## config.mk

```make
export PLATFORM = asap7
export DESIGN_NAME = clock_period_meter
export DESIGN_NICKNAME = d
export VERILOG_FILES = /design/src/rtl/clk_meas_pkg.sv /design/src/rtl/clock_period_meter_sync_edge_det.sv /design/src/rtl/clock_period_meter.sv
export SDC_FILE = /design/constraint.sdc
export NUM_CORES = 1
export LEC_CHECK = 0
export BUFFER_PORTS_ARGS = -buffer_cell BUFx2_ASAP7_75t_R
export CORE_MARGIN = 1.5
export CORE_UTILIZATION = 40
export CORNER = WC
export CTS_CLUSTER_SIZE = 28
export DETAILED_ROUTE_END_ITERATION = 16
export PLACE_DENSITY = 0.58
export SLEW_MARGIN = 20
export SYNTH_ARGS = -nofsm -noshare
export SYNTH_HDL_FRONTEND = slang
export SYNTH_SLANG_ARGS = --single-unit
```

## constraint.sdc

```tcl
# times in ps, capacitances in fF
create_clock -name inclk -period 1300 [get_ports inclk]
set_clock_uncertainty 20 [all_clocks]
set_input_delay 130 -clock inclk [delete_from_list [all_inputs] [get_ports inclk]]
set_output_delay 130 -clock inclk [all_outputs]
set_load 2 [all_outputs]
```

## src/rtl/clk_meas_pkg.sv

```systemverilog
// Shared types and constants for the clock period meter.
package clk_meas_pkg;

  // Default width of the interval counter and result.
  localparam int unsigned DEF_CNT_W = 32;

  // Number of flops in the synchronizer chain for sig_in.
  localparam int unsigned SYNC_STAGES = 2;

  // Measurement FSM states; the encoding is visible on the debug port.
  typedef enum logic [1:0] {
    IDLE    = 2'd0,
    ARM     = 2'd1,
    MEASURE = 2'd2
  } state_e;

endpackage

```

## src/rtl/clock_period_meter_sync_edge_det.sv

```systemverilog
// Synchronizes an asynchronous level and flags both its rising and its falling
// transitions. Usable for any slow asynchronous strobe in the clock fabric.
module sync_edge_det
  import clk_meas_pkg::*;
(
  input  logic clk_i,
  input  logic rst_ni,
  input  logic async_i,
  output logic edge_o,
  output logic level_prev_o
);

  logic [SYNC_STAGES-1:0] sync_q;
  logic                   prev_q;

  // Synchronizer chain followed by a one-cycle history register.
  always_ff @(posedge clk_i or negedge rst_ni) begin
    if (!rst_ni) begin
      sync_q <= '0;
      prev_q <= 1'b0;
    end else begin
      sync_q <= {sync_q[SYNC_STAGES-2:0], async_i};
      prev_q <= sync_q[SYNC_STAGES-1];
    end
  end

  // An edge is any difference between the synchronized level and its history.
  assign edge_o       = sync_q[SYNC_STAGES-1] ^ prev_q;
  assign level_prev_o = prev_q;

endmodule

```

## src/rtl/clock_period_meter.sv

```systemverilog
// Measures the interval between consecutive edges of a slow asynchronous
// square wave in inclk cycles and offers each interval on a valid/ready port.
// Also raises sticky flags for loss of signal (timeout) and dropped results
// (overrun).
//
// Result handshake: meas_valid rises when a result is loaded and stays high
// until a cycle with meas_valid & meas_ready, which is the single transfer
// cycle. meas_half/meas_level are held stable while meas_valid=1 and
// meas_ready=0. A new result may be loaded in the transfer cycle itself.
module clock_period_meter
  import clk_meas_pkg::*;
#(
  parameter int unsigned      CNT_W   = DEF_CNT_W,
  parameter logic [CNT_W-1:0] TIMEOUT = CNT_W'(100_000_000)
) (
  input  logic             inclk,
  input  logic             rst_n,
  input  logic             ena,
  input  logic             sig_in,
  output logic [CNT_W-1:0] meas_half,
  output logic             meas_level,
  output logic             meas_valid,
  input  logic             meas_ready,
  output logic             timeout,
  output logic             overrun,
  output logic [1:0]       dbg_state
);

  logic             edge_det;
  logic             level_prev;

  state_e           state_q;
  logic [CNT_W-1:0] cnt_q;
  logic             timeout_q;

  logic [CNT_W-1:0] half_q,    half_d;
  logic             level_q,   level_d;
  logic             valid_q,   valid_d;
  logic             overrun_q, overrun_d;

  logic             capture;
  logic             transfer;

  sync_edge_det u_sync (
    .clk_i        (inclk),
    .rst_ni       (rst_n),
    .async_i      (sig_in),
    .edge_o       (edge_det),
    .level_prev_o (level_prev)
  );

  // A finished interval is produced by every edge seen while measuring.
  assign capture  = ena && (state_q == MEASURE) && edge_det;
  assign transfer = valid_q && meas_ready;

  // Measurement FSM with interval counter and loss-of-signal flag. An edge
  // coinciding with saturation still completes its interval.
  always_ff @(posedge inclk or negedge rst_n) begin
    if (!rst_n) begin
      state_q   <= IDLE;
      cnt_q     <= '0;
      timeout_q <= 1'b0;
    end else if (!ena) begin
      state_q   <= IDLE;
      cnt_q     <= '0;
      timeout_q <= 1'b0;
    end else begin
      case (state_q)
        IDLE: begin
          cnt_q   <= '0;
          state_q <= ARM;
        end
        ARM: begin
          if (edge_det) begin
            cnt_q     <= CNT_W'(1);
            timeout_q <= 1'b0;
            state_q   <= MEASURE;
          end
        end
        MEASURE: begin
          if (edge_det) begin
            cnt_q     <= CNT_W'(1);
            timeout_q <= 1'b0;
          end else if (cnt_q == TIMEOUT) begin
            cnt_q     <= '0;
            timeout_q <= 1'b1;
            state_q   <= ARM;
          end else begin
            cnt_q <= cnt_q + CNT_W'(1);
          end
        end
        default: begin
          cnt_q   <= '0;
          state_q <= IDLE;
        end
      endcase
    end
  end

  // Single-entry result slot: load when empty or draining, otherwise drop.
  always_comb begin
    half_d    = half_q;
    level_d   = level_q;
    valid_d   = valid_q;
    overrun_d = overrun_q;
    if (transfer) begin
      valid_d   = 1'b0;
      overrun_d = 1'b0;
    end
    if (capture) begin
      if (!valid_q || transfer) begin
        half_d  = cnt_q;
        level_d = level_prev;
        valid_d = 1'b1;
      end else begin
        overrun_d = 1'b1;
      end
    end
  end

  // Result slot and overrun registers.
  always_ff @(posedge inclk or negedge rst_n) begin
    if (!rst_n) begin
      half_q    <= '0;
      level_q   <= 1'b0;
      valid_q   <= 1'b0;
      overrun_q <= 1'b0;
    end else begin
      half_q    <= half_d;
      level_q   <= level_d;
      valid_q   <= valid_d;
      overrun_q <= overrun_d;
    end
  end

  assign meas_half  = half_q;
  assign meas_level = level_q;
  assign meas_valid = valid_q;
  assign timeout    = timeout_q;
  assign overrun    = overrun_q;
  assign dbg_state  = state_q;

endmodule

```

==> results of run 1 <==
layout make-up:
class                      count  area (µm²)
tie                           73       3.193
sequential                    73       27.67
clock inverter                 4      0.2916
tap                           84       2.449
fill                         727       68.79
multi-input combinational    217       22.22
timing repair buffer          47       3.543
clock buffer                  12       1.473
inverter                      46       2.027
routing by layer:
layer	vias up	part of all wire	GRT usage
M1	1361	-	-
M2	2039	0.43	0.1450
M3	154	0.48	0.1120
M4	34	0.070	0.01964
M5	0	0.025	0.02057
M6	0	0	0
M7	-	0	0
stage by stage:
step             util  instances  area (µm²)
4_1_cts        0.4757        554       62.64
3_5_place_dp   0.4623        538       60.87
2_1_floorplan       -        433       57.52
5_1_grt        0.4775        556       62.87
3_3_place_gp   0.4623        538       60.87
6_report       0.4775        556       62.87
path summary, 6_finish.rpt:
kind / end / cells after the start
max: meas_half[9] / 7
min: u_sync.sync_q[0] / 1
max reg2reg: meas_half[9] / 7
min reg2reg: u_sync.sync_q[1] / 1
max in group asynchronous: cnt_q[2] / 2
min in group asynchronous: u_sync.sync_q[0] / 1
power by group:
| group | switching [µW] | leakage [µW] | total [µW] | internal, µW |
|---|---|---|---|---|
| logic | 26.4 | 0.394 | 51.4 | 24.6 |
| clock network | 18.3 | 0.0299 | 35.6 | 17.3 |
| registers | 3.91 | 0.153 | 62.0 | 57.9 |
kinds of logic (layout without fill, tap and decap cells):
kind of cell              count (synthesis)  count (layout)
DFF                                      73              73
AOI/OAI and AO/OA                        67              67
other                                     1              73
buffers and inverters                    70             109
and+or+nand+nor                         142             142
xor gates and xnor gates                  8               8
placed cells by master (no fill, tap or decap), drive strengths merged, types with 14 or more instances in the layout:
cell and instances:
OA21 37, INV 50, OAI21 17, OR4 14, OR3 21, TIEHI 73
DFFASRHQN 73, AND4 27, NAND2 48, BUF 59
state kept, by name, indices dropped and copies added, names as in the netlist, 2 cells and up:
register / count
cnt_q: 32
meas_half: 32
u_sync.sync_q: 2
dbg_state: 2
==> run metrics, run 1 <==
critical path class=reg -> reg; Yosys reg bits=73; fmax=about 1.6 GHz; WL M4=a little over 70 µm; die area=approximately 210 µm²; type of origin of the critical path=register; top_reg_cell synth=DFFASRHQNx1; Hold Crit Start=sig_in; Total GRT Usage=0.06037; pwr dens=2370 nW/µm²; Hold Buf Count CTS=0; Ys Warns=1; Worst path max stage delay=129 ps; Fin Hold WS=between 10 and 15 ps; Crit. Startpoint=dbg_state[1]; total grt overflow=0; Post-DRT Antenna Nets=0; most frequent cells after synthesis=73 x DFFASRHQNx1, 48 x NAND2x1, 45 x INVx1; post-synthesis xor/xnor area fraction=0.02360; Initial DRT Pass Iterations=3; Core Area=approximately 130 µm²; M2 Wirelength=around 430 µm; Synth cell types=29; DP Wirelength=a little over 700 µm; CP endpoint kind=register; DRC=0; drt total wl=~1000 µm; gpl congestion=roughly 0.52; combinational family with the most area after synthesis=simple AND/OR/NAND/NOR gates; CP cell instances=INVx1 > AND2x2 > AND4x1 > BUFx4f > BUFx4f > BUFx3 > OA21x2; most frequent cell after synthesis=DFFASRHQNx1; PortBufs=between 40 and 50; ys async rst share=1.000; status=finished clean; total CTS buffers=9; Worst-path clk slew=approximately 34 ps; post-synth top area share=0.5090; cts repair resizes=0; Post-Syn Area=about 54 µm²; register area share after synthesis=0.5090; peak supply drop=0.7585 mV; Critical Path Fanout Max=48; RSZ-0062 raised after global routing=false; Root Buffer=BUFx4; Via density=roughly 6.5; Leakage Power=around 0.58 µW; first-pass GRT wire length=1656 µm; Slew @ Worst Pin=~230 ps; Buf+Inv Stages, Crit Path=4; Final WS setup=~670 ps; via count=between 3000 and 4000; share of cells above drive strength 1=0.2987; fin crit share=0.4847; HP Class=in -> reg; Synth area leaders=DFFASRHQNx1 51%, NAND2x1 7.7%, OA21x2 6.9%, OAI21x1 3.6%, INVx1 3.6%; Clock Sinks=73; Starting Density=0.4130; largest net degree at the start of global routing=49; Final min period=between 600 and 700 ps; CTS tree=built; simple-gate share of the synthesized area=0.2497; worst-skew pair later-pin latency=a little over 90 ps; Die Ht=14.66 µm; Final Hold Vio Count=0; Die Span X=14.66 µm; reg2reg start=dbg_state[1]; Ant. Diodes=0; H-tree levels=3; adder-cell area share of the yosys netlist=0; CP max stage cell=DFFASRHQNx1; Post CTS Setup Buffer Count=0; Site Rows=42; # IOs=43; crit-path most repeated cell=BUFx4f; Setup TNS=0 ps; Tot Pwr=roughly 150 µW; post-place setup slack=between 600 and 700 ps; post-synthesis compound-gate area fraction=0.1354; Area Growth Syn to Fin=15.63%; max_cap viols=0; flop2flop setup slack=670 ps; Syn Area/Cell=between 0.15 and 0.2 µm²; vias in the first global route=around 3300; slew margin rel.=0.2939; M3 wire len=roughly 480 µm; post-synth top area cell=DFFASRHQNx1; Final Setup Violations=0; DR WL/cell=roughly 1.8 µm; Starting DRT DRC Count=between 80 and 90; critical path data arrival time=slightly below 700 ps; post-synthesis cell count=approximately 360; Pins Over Slew Limit=0; top cell family by delay on the critical path=buffers and inverters; Worst EP required=around 1300 ps; nets@finish=between 400 and 500; CTS max path bufs=2
(Power assumes the default switching activity.)
==> inputs of run 2 (changes only) <==
--- a/config.mk
+++ b/config.mk
@@ -11,7 +11,7 @@
 export CORNER = WC
 export CTS_CLUSTER_SIZE = 28
 export DETAILED_ROUTE_END_ITERATION = 16
-export PLACE_DENSITY = 0.58
+export PLACE_DENSITY = 0.6
 export SLEW_MARGIN = 20
 export SYNTH_ARGS = -nofsm -noshare
 export SYNTH_HDL_FRONTEND = slang
==> constraint.sdc (replaced) <==
# times in ps, capacitances in fF
create_clock -name inclk -period 560 [get_ports inclk]
set_clock_uncertainty 20 [all_clocks]
set_input_delay 56 -clock inclk [delete_from_list [all_inputs] [get_ports inclk]]
set_output_delay 56 -clock inclk [all_outputs]
set_load 2 [all_outputs]
==> run 2 against run 1 <==
  * Register-to-register slack worse by 630 ps
  * Sequential power grew 130%
  * Non-clock buffer count grew 27
  * Clock power increased by 110%
  * Die area unchanged
  * Flip-flop and latch count unchanged
  * Sequential share of layout area shrank 1.4 points
  * Maximum frequency grew 21%
  * Total power rose by 130%
  * Highest routed layer unchanged
  * Combinational power increased by 140%
  * Core utilization up 1.6 points
  * Cell count is 4.1% higher
==> run metrics, run 2 (synthesis gave the netlist of run 1 again) <==
Pint=~230 µW; die area=between 200 and 250 µm²; Sw Ratio=0.3183; via count=3660; Ant. Diodes=0; slew margin rel.=0.3421; Fin Hold WS=about 21 ps; post-place setup slack=46.75 ps; Via density=~6.3; final std cells w/o fill=between 500 and 600; Initial DRT Pass Iterations=4; critical path class=reg -> reg; type of origin of the critical path=register; Starting Density=0.4130; Final Hold Vio Count=0; commonest non-fill, non-tap cells in the layout=73 x DFFASRHQNx1, 73 x TIEHIx1, 68 x BUFx2; peak supply drop=1.935 mV; Worst EP required=598 ps; Die Span X=14.66 µm; Worst-path clk slew=32 ps; Post-DRT Antenna Nets=0; Final WS setup=39.51 ps; critical path data arrival time=558 ps; cts repair resizes=0; Core Area=around 130 µm²; Clock Sinks=73; # IOs=43; Slew @ Worst Pin=around 210 ps; gpl congestion=0.5215; share of cells above drive strength 1=0.3313; power share of the clock group=0.221; HP Class=in -> reg; placed cells=between 500 and 600; DP Wirelength=slightly above 700 µm; pwr dens=between 5000 and 6000 nW/µm²; Setup TNS=0 ps; fin crit share=0.9294; total CTS buffers=9; worst-skew pair later-pin latency=between 90 and 100 ps; Root Buffer=BUFx4; Critical Path Fanout Max=16; drt total wl=1022 µm; CP endpoint kind=register; fin util=0.4934; Die Ht=between 10 and 15 µm; Comb pwr share=0.358; Area Growth Syn to Fin=19.47%; nets@finish=between 400 and 500; Pins Over Slew Limit=0; Final Setup Violations=0; fmax=1.921 GHz; CTS tree=built; Total GRT Usage=0.06011; vias in the first global route=around 3300; Net Sw Power=approximately 110 µW; RSZ-0062 raised after global routing=false; DR WL/cell=between 1.5 and 2 µm; CTS max path bufs=2; PortBufs=42; max_cap viols=0; status=finished clean; total grt overflow=0; H-tree levels=3; Leakage Power=roughly 0.6 µW; Final min period=520.5 ps; Starting DRT DRC Count=77; first-pass GRT wire length=~1600 µm; sequential share of power=0.421; Site Rows=42; largest net degree at the start of global routing=67; DRC=0
## run 2: cell types whose count changed in the layout (fill, tap and decap cells not counted)
cell     delta
BUFx2      +25
INVx3       -4
BUFx12f     +2
BUFx4f      -2
BUFx5       +1
BUFx6f      +1
## run 2: per-stage QoR
step	power (µW)	instance area [µm²]
after CTS	343.7	64.14
after global placement	267.4	62.01
after global routing	355.7	64.95
after detailed placement	268.3	62.01
after floorplan	227.3	57.52
final	340.9	64.95
## run 2: power groups by stage
stage | Combinational (µW) | Sequential [µW] | Clock [µW]
after CTS | 124 | 144 | 76.5
after global routing | 130 | 145 | 80.7
final | 122 | 143 | 75.3
after detailed placement | 122 | 146 | 0
after floorplan | 82.3 | 145 | 0
after global placement | 121 | 146 | 0
## run 2: path summary, 6_finish.rpt
| check | start | endpoint | slack (ps) | cells past startpoint |
|---|---|---|---|---|
| worst min-delay path | sig_in | u_sync.sync_q[0] | 21 | 4 |
| worst max-delay path | cnt_q[4] | cnt_q[26] | 40 | 5 |
| worst max register to register | cnt_q[4] | cnt_q[26] | 40 | 5 |
| min in group asynchronous | rst_n | cnt_q[30] | 26 | 5 |
| max in group asynchronous | rst_n | meas_half[9] | 400 | 6 |
| worst min register to register | u_sync.sync_q[0] | u_sync.sync_q[1] | 48 | 1 |
## run 2: final cells by class
class                   count  area [µm²]
fillers                   707       66.70
flip-flops and latches     73       27.67
multi-input cells         217       22.22
repair buffers             74       5.919
tie cells                  73       3.193
well taps                  84       2.449
inverters                  46       2.027
clock buffers              12       1.473
## run 2: per-layer routing
layer	global-route usage	wire, µm	vias to the layer above
M1	-	-	1411
M2	0.1413	434	2063
M3	0.1133	485	152
M4	0.01834	74	34
M5	0.02287	28	0
M6	0	0	0
M7	0	0	-
## run 2: what timing repair did
item	in CTS	in global routing
hold buffers	9	4
endpoints found under the hold margin	56	28
setup buffers	0	0
## run 2: critical path, stage by stage, from the launching register on
cell         delay (ps)
DFFASRHQNx1         130
OR4x1                78
OR3x1                60
OR3x2               101
OR3x1                69
AOI211x1             24
==> inputs of run 3 (changes only) <==
--- a/config.mk
+++ b/config.mk
@@ -5,13 +5,14 @@
 export SDC_FILE = /design/constraint.sdc
 export NUM_CORES = 1
 export LEC_CHECK = 0
+export ABC_AREA = 1
 export BUFFER_PORTS_ARGS = -buffer_cell BUFx2_ASAP7_75t_R
 export CORE_MARGIN = 1.5
 export CORE_UTILIZATION = 40
 export CORNER = WC
 export CTS_CLUSTER_SIZE = 28
 export DETAILED_ROUTE_END_ITERATION = 16
-export PLACE_DENSITY = 0.6
+export PLACE_DENSITY = 0.59
 export SLEW_MARGIN = 20
 export SYNTH_ARGS = -nofsm -noshare
 export SYNTH_HDL_FRONTEND = slang
==> run 3 against run 2 <==
  * Combinational power grew 7%
  * Highest routed layer unchanged
  * Largest power group unchanged
  * Total power grew 12%
  * Wire length is 18% higher
  * Via count rose by 11%
  * Critical path depth increased by 4
==> run metrics, run 3 <==
status=finished clean; Final min period=494.7 ps; most frequent cells after synthesis=87 x NOR2x1, 79 x INVx1, 73 x DFFASRHQNx1; post-synth top area cell=DFFASRHQNx1; Core Area=151.6 µm²; slew margin rel.=0.6262; Pint=256.5 µW; Total GRT Usage=0.06355; HP Class=in -> async; critical path data arrival time=539 ps; post-synth top area share=0.4408; CP endpoint kind=register; DR WL/cell=1.728 µm; pwr dens=roughly 5100 nW/µm²; register area share after synthesis=0.4408; vias in the first global route=between 3000 and 4000; most frequent cell after synthesis=NOR2x1; critical path class=reg -> reg; WL M4=approximately 80 µm; die area=241.1 µm²; cts repair resizes=0; share of cells above drive strength 1=0.2479; Post-Syn Area=~63 µm²; DRC=0; power share of the clock group=0.240; Worst EP required=just over 600 ps; Area Growth Syn to Fin=18.84%; PortBufs=42; Net Sw Power=between 100 and 150 µW; fmax=roughly 2.0 GHz; Final WS setup=roughly 65 ps; Slew @ Worst Pin=approximately 120 ps; Critical Path Fanout Max=5; gpl congestion=approximately 0.55; Worst-path clk slew=around 33 ps; Die Ht=roughly 16 µm; largest net degree at the start of global routing=39; peak supply drop=between 1 and 1.5 mV; first-pass GRT wire length=1966 µm; Clock Sinks=73; Via density=between 5 and 6; Starting DRT DRC Count=80; Yosys reg bits=73; crit-path most repeated cell=NOR2x1; nets@finish=609; max_cap viols=0; Site Rows=between 40 and 50; drt total wl=1208 µm; Die Span X=approximately 16 µm; Ys Warns=1; CP cell instances=BUFx2 > NOR2x1 > AND2x2 > NAND2x2 > NOR2x1 > NAND2x1 > NOR2x1 > NOR2x1 > NOR2x1; total grt overflow=0; worst-skew pair later-pin latency=just over 90 ps; Final Setup Violations=0; M3 wire len=589 µm; ys async rst share=1.000; Root Buffer=BUFx4; sequential share of power=0.416; type of origin of the critical path=register; Synth cell types=32; CTS tree=built; top_reg_cell synth=DFFASRHQNx1; via count=4048; Pins Over Slew Limit=0; Comb pwr share=0.343; Syn Area/Cell=about 0.13 µm²; M2 Wirelength=just over 500 µm; Leakage Power=just over 0.7 µW; total CTS buffers=9; Final Hold Vio Count=0; Post-DRT Antenna Nets=0; # IOs=between 40 and 50; post-synthesis cell count=around 470; fin util=0.4923; fin crit share=0.8835; Starting Density=0.4142; H-tree levels=3; CTS max path bufs=2; Synth area leaders=DFFASRHQNx1 44%, NOR2x1 12%, NAND2x1 8.2%, INVx1 5.5%, AO21x1 5.0%; Fin Hold WS=around 7.6 ps; DP Wirelength=938.6 µm; commonest non-fill, non-tap cells in the layout=87 x NOR2x1, 79 x INVx1, 73 x DFFASRHQNx1, 73 x TIEHIx1, 62 x BUFx2; post-place setup slack=roughly 71 ps; Initial DRT Pass Iterations=2; RSZ-0062 raised after global routing=false; Sw Ratio=0.3275; Setup TNS=0 ps; CP max stage cell=DFFASRHQNx1; most common cell after layout, fill and taps aside=NOR2x1; Worst path max stage delay=122 ps; Ant. Diodes=0
## run 3: what timing repair did
| item | CTS | global route |
|---|---|---|
| hold endpoints to repair | 39 | 4 |
| setup buffers | 0 | 0 |
| hold buffers | 7 | 1 |
| endpoints found under the setup margin | 0 | 0 |
## run 3: worst paths after layout
path | slack, ps | startpoint | to | depth (start not counted)
min in group inclk | 10 | meas_ready | overrun | 4
worst max-delay path | 65 | cnt_q[7] | cnt_q[28] | 9
worst min-delay path | 8 | rst_n | meas_valid | 4
worst min register to register | 50 | u_sync.sync_q[0] | u_sync.sync_q[1] | 1
worst max register to register | 65 | cnt_q[7] | cnt_q[28] | 9
max in group asynchronous | 391 | rst_n | meas_half[12] | 6
## run 3: cell families (layout without fill, tap and decap cells)
logic type | count (synthesis) | after routing | share of synthesized area
AO/OA/AOI/OAI | 70 | 70 | 0.1159
flip-flops | 73 | 73 | 0.4408
AND/OR/NAND/NOR | 217 | 217 | 0.3435
XOR/XNOR | 6 | 6 | 0.01533
other | 1 | 73 | 0.0006967
buffers and inverters | 100 | 170 | 0.08384
## run 3: metal layers
layer	vias up	share of wire	GRT usage
M7	-	0	0
M6	0	0	0
M5	0	0.028	0.02100
M4	34	0.066	0.01835
M3	151	0.49	0.1252
M2	2247	0.42	0.1458
M1	1616	-	-
## run 3: layout make-up
class	count	area (µm²)
timing repair buffer	67	5.336
tap	90	2.624
inverter	87	3.951
sequential	73	27.67
tie	73	3.193
fill	836	76.95
clock buffer	16	2.027
multi-input combinational	293	29.80
## run 3: worst max-delay path, delay by kind of cell, from the launching register on
| kind | cells | cell delay (ps) |
|---|---|---|
| flip-flops | 1 | 122 |
| buffers and inverters | 1 | 60 |
| AND/OR/NAND/NOR | 8 | 264 |
## run 3: power by group through the flow
stage	clock (µW)	combinational (µW)	sequential, µW
after global routing	98.6	140	161
after detailed placement	0	132	162
final	92.0	131	159
after CTS	93.7	133	159
after global placement	0	132	161
after floorplan	0	89.2	159
## run 3: stage by stage
step / std cells / total power [µW] / cell area [µm²]
finish: 699 / 382.5 / 74.61
global placement: 673 / 293.1 / 71.59
global route: 699 / 400.0 / 74.61
detailed placement: 673 / 293.9 / 71.59
floorplan: 539 / 248.7 / 65.93
CTS: 696 / 386.4 / 74.12
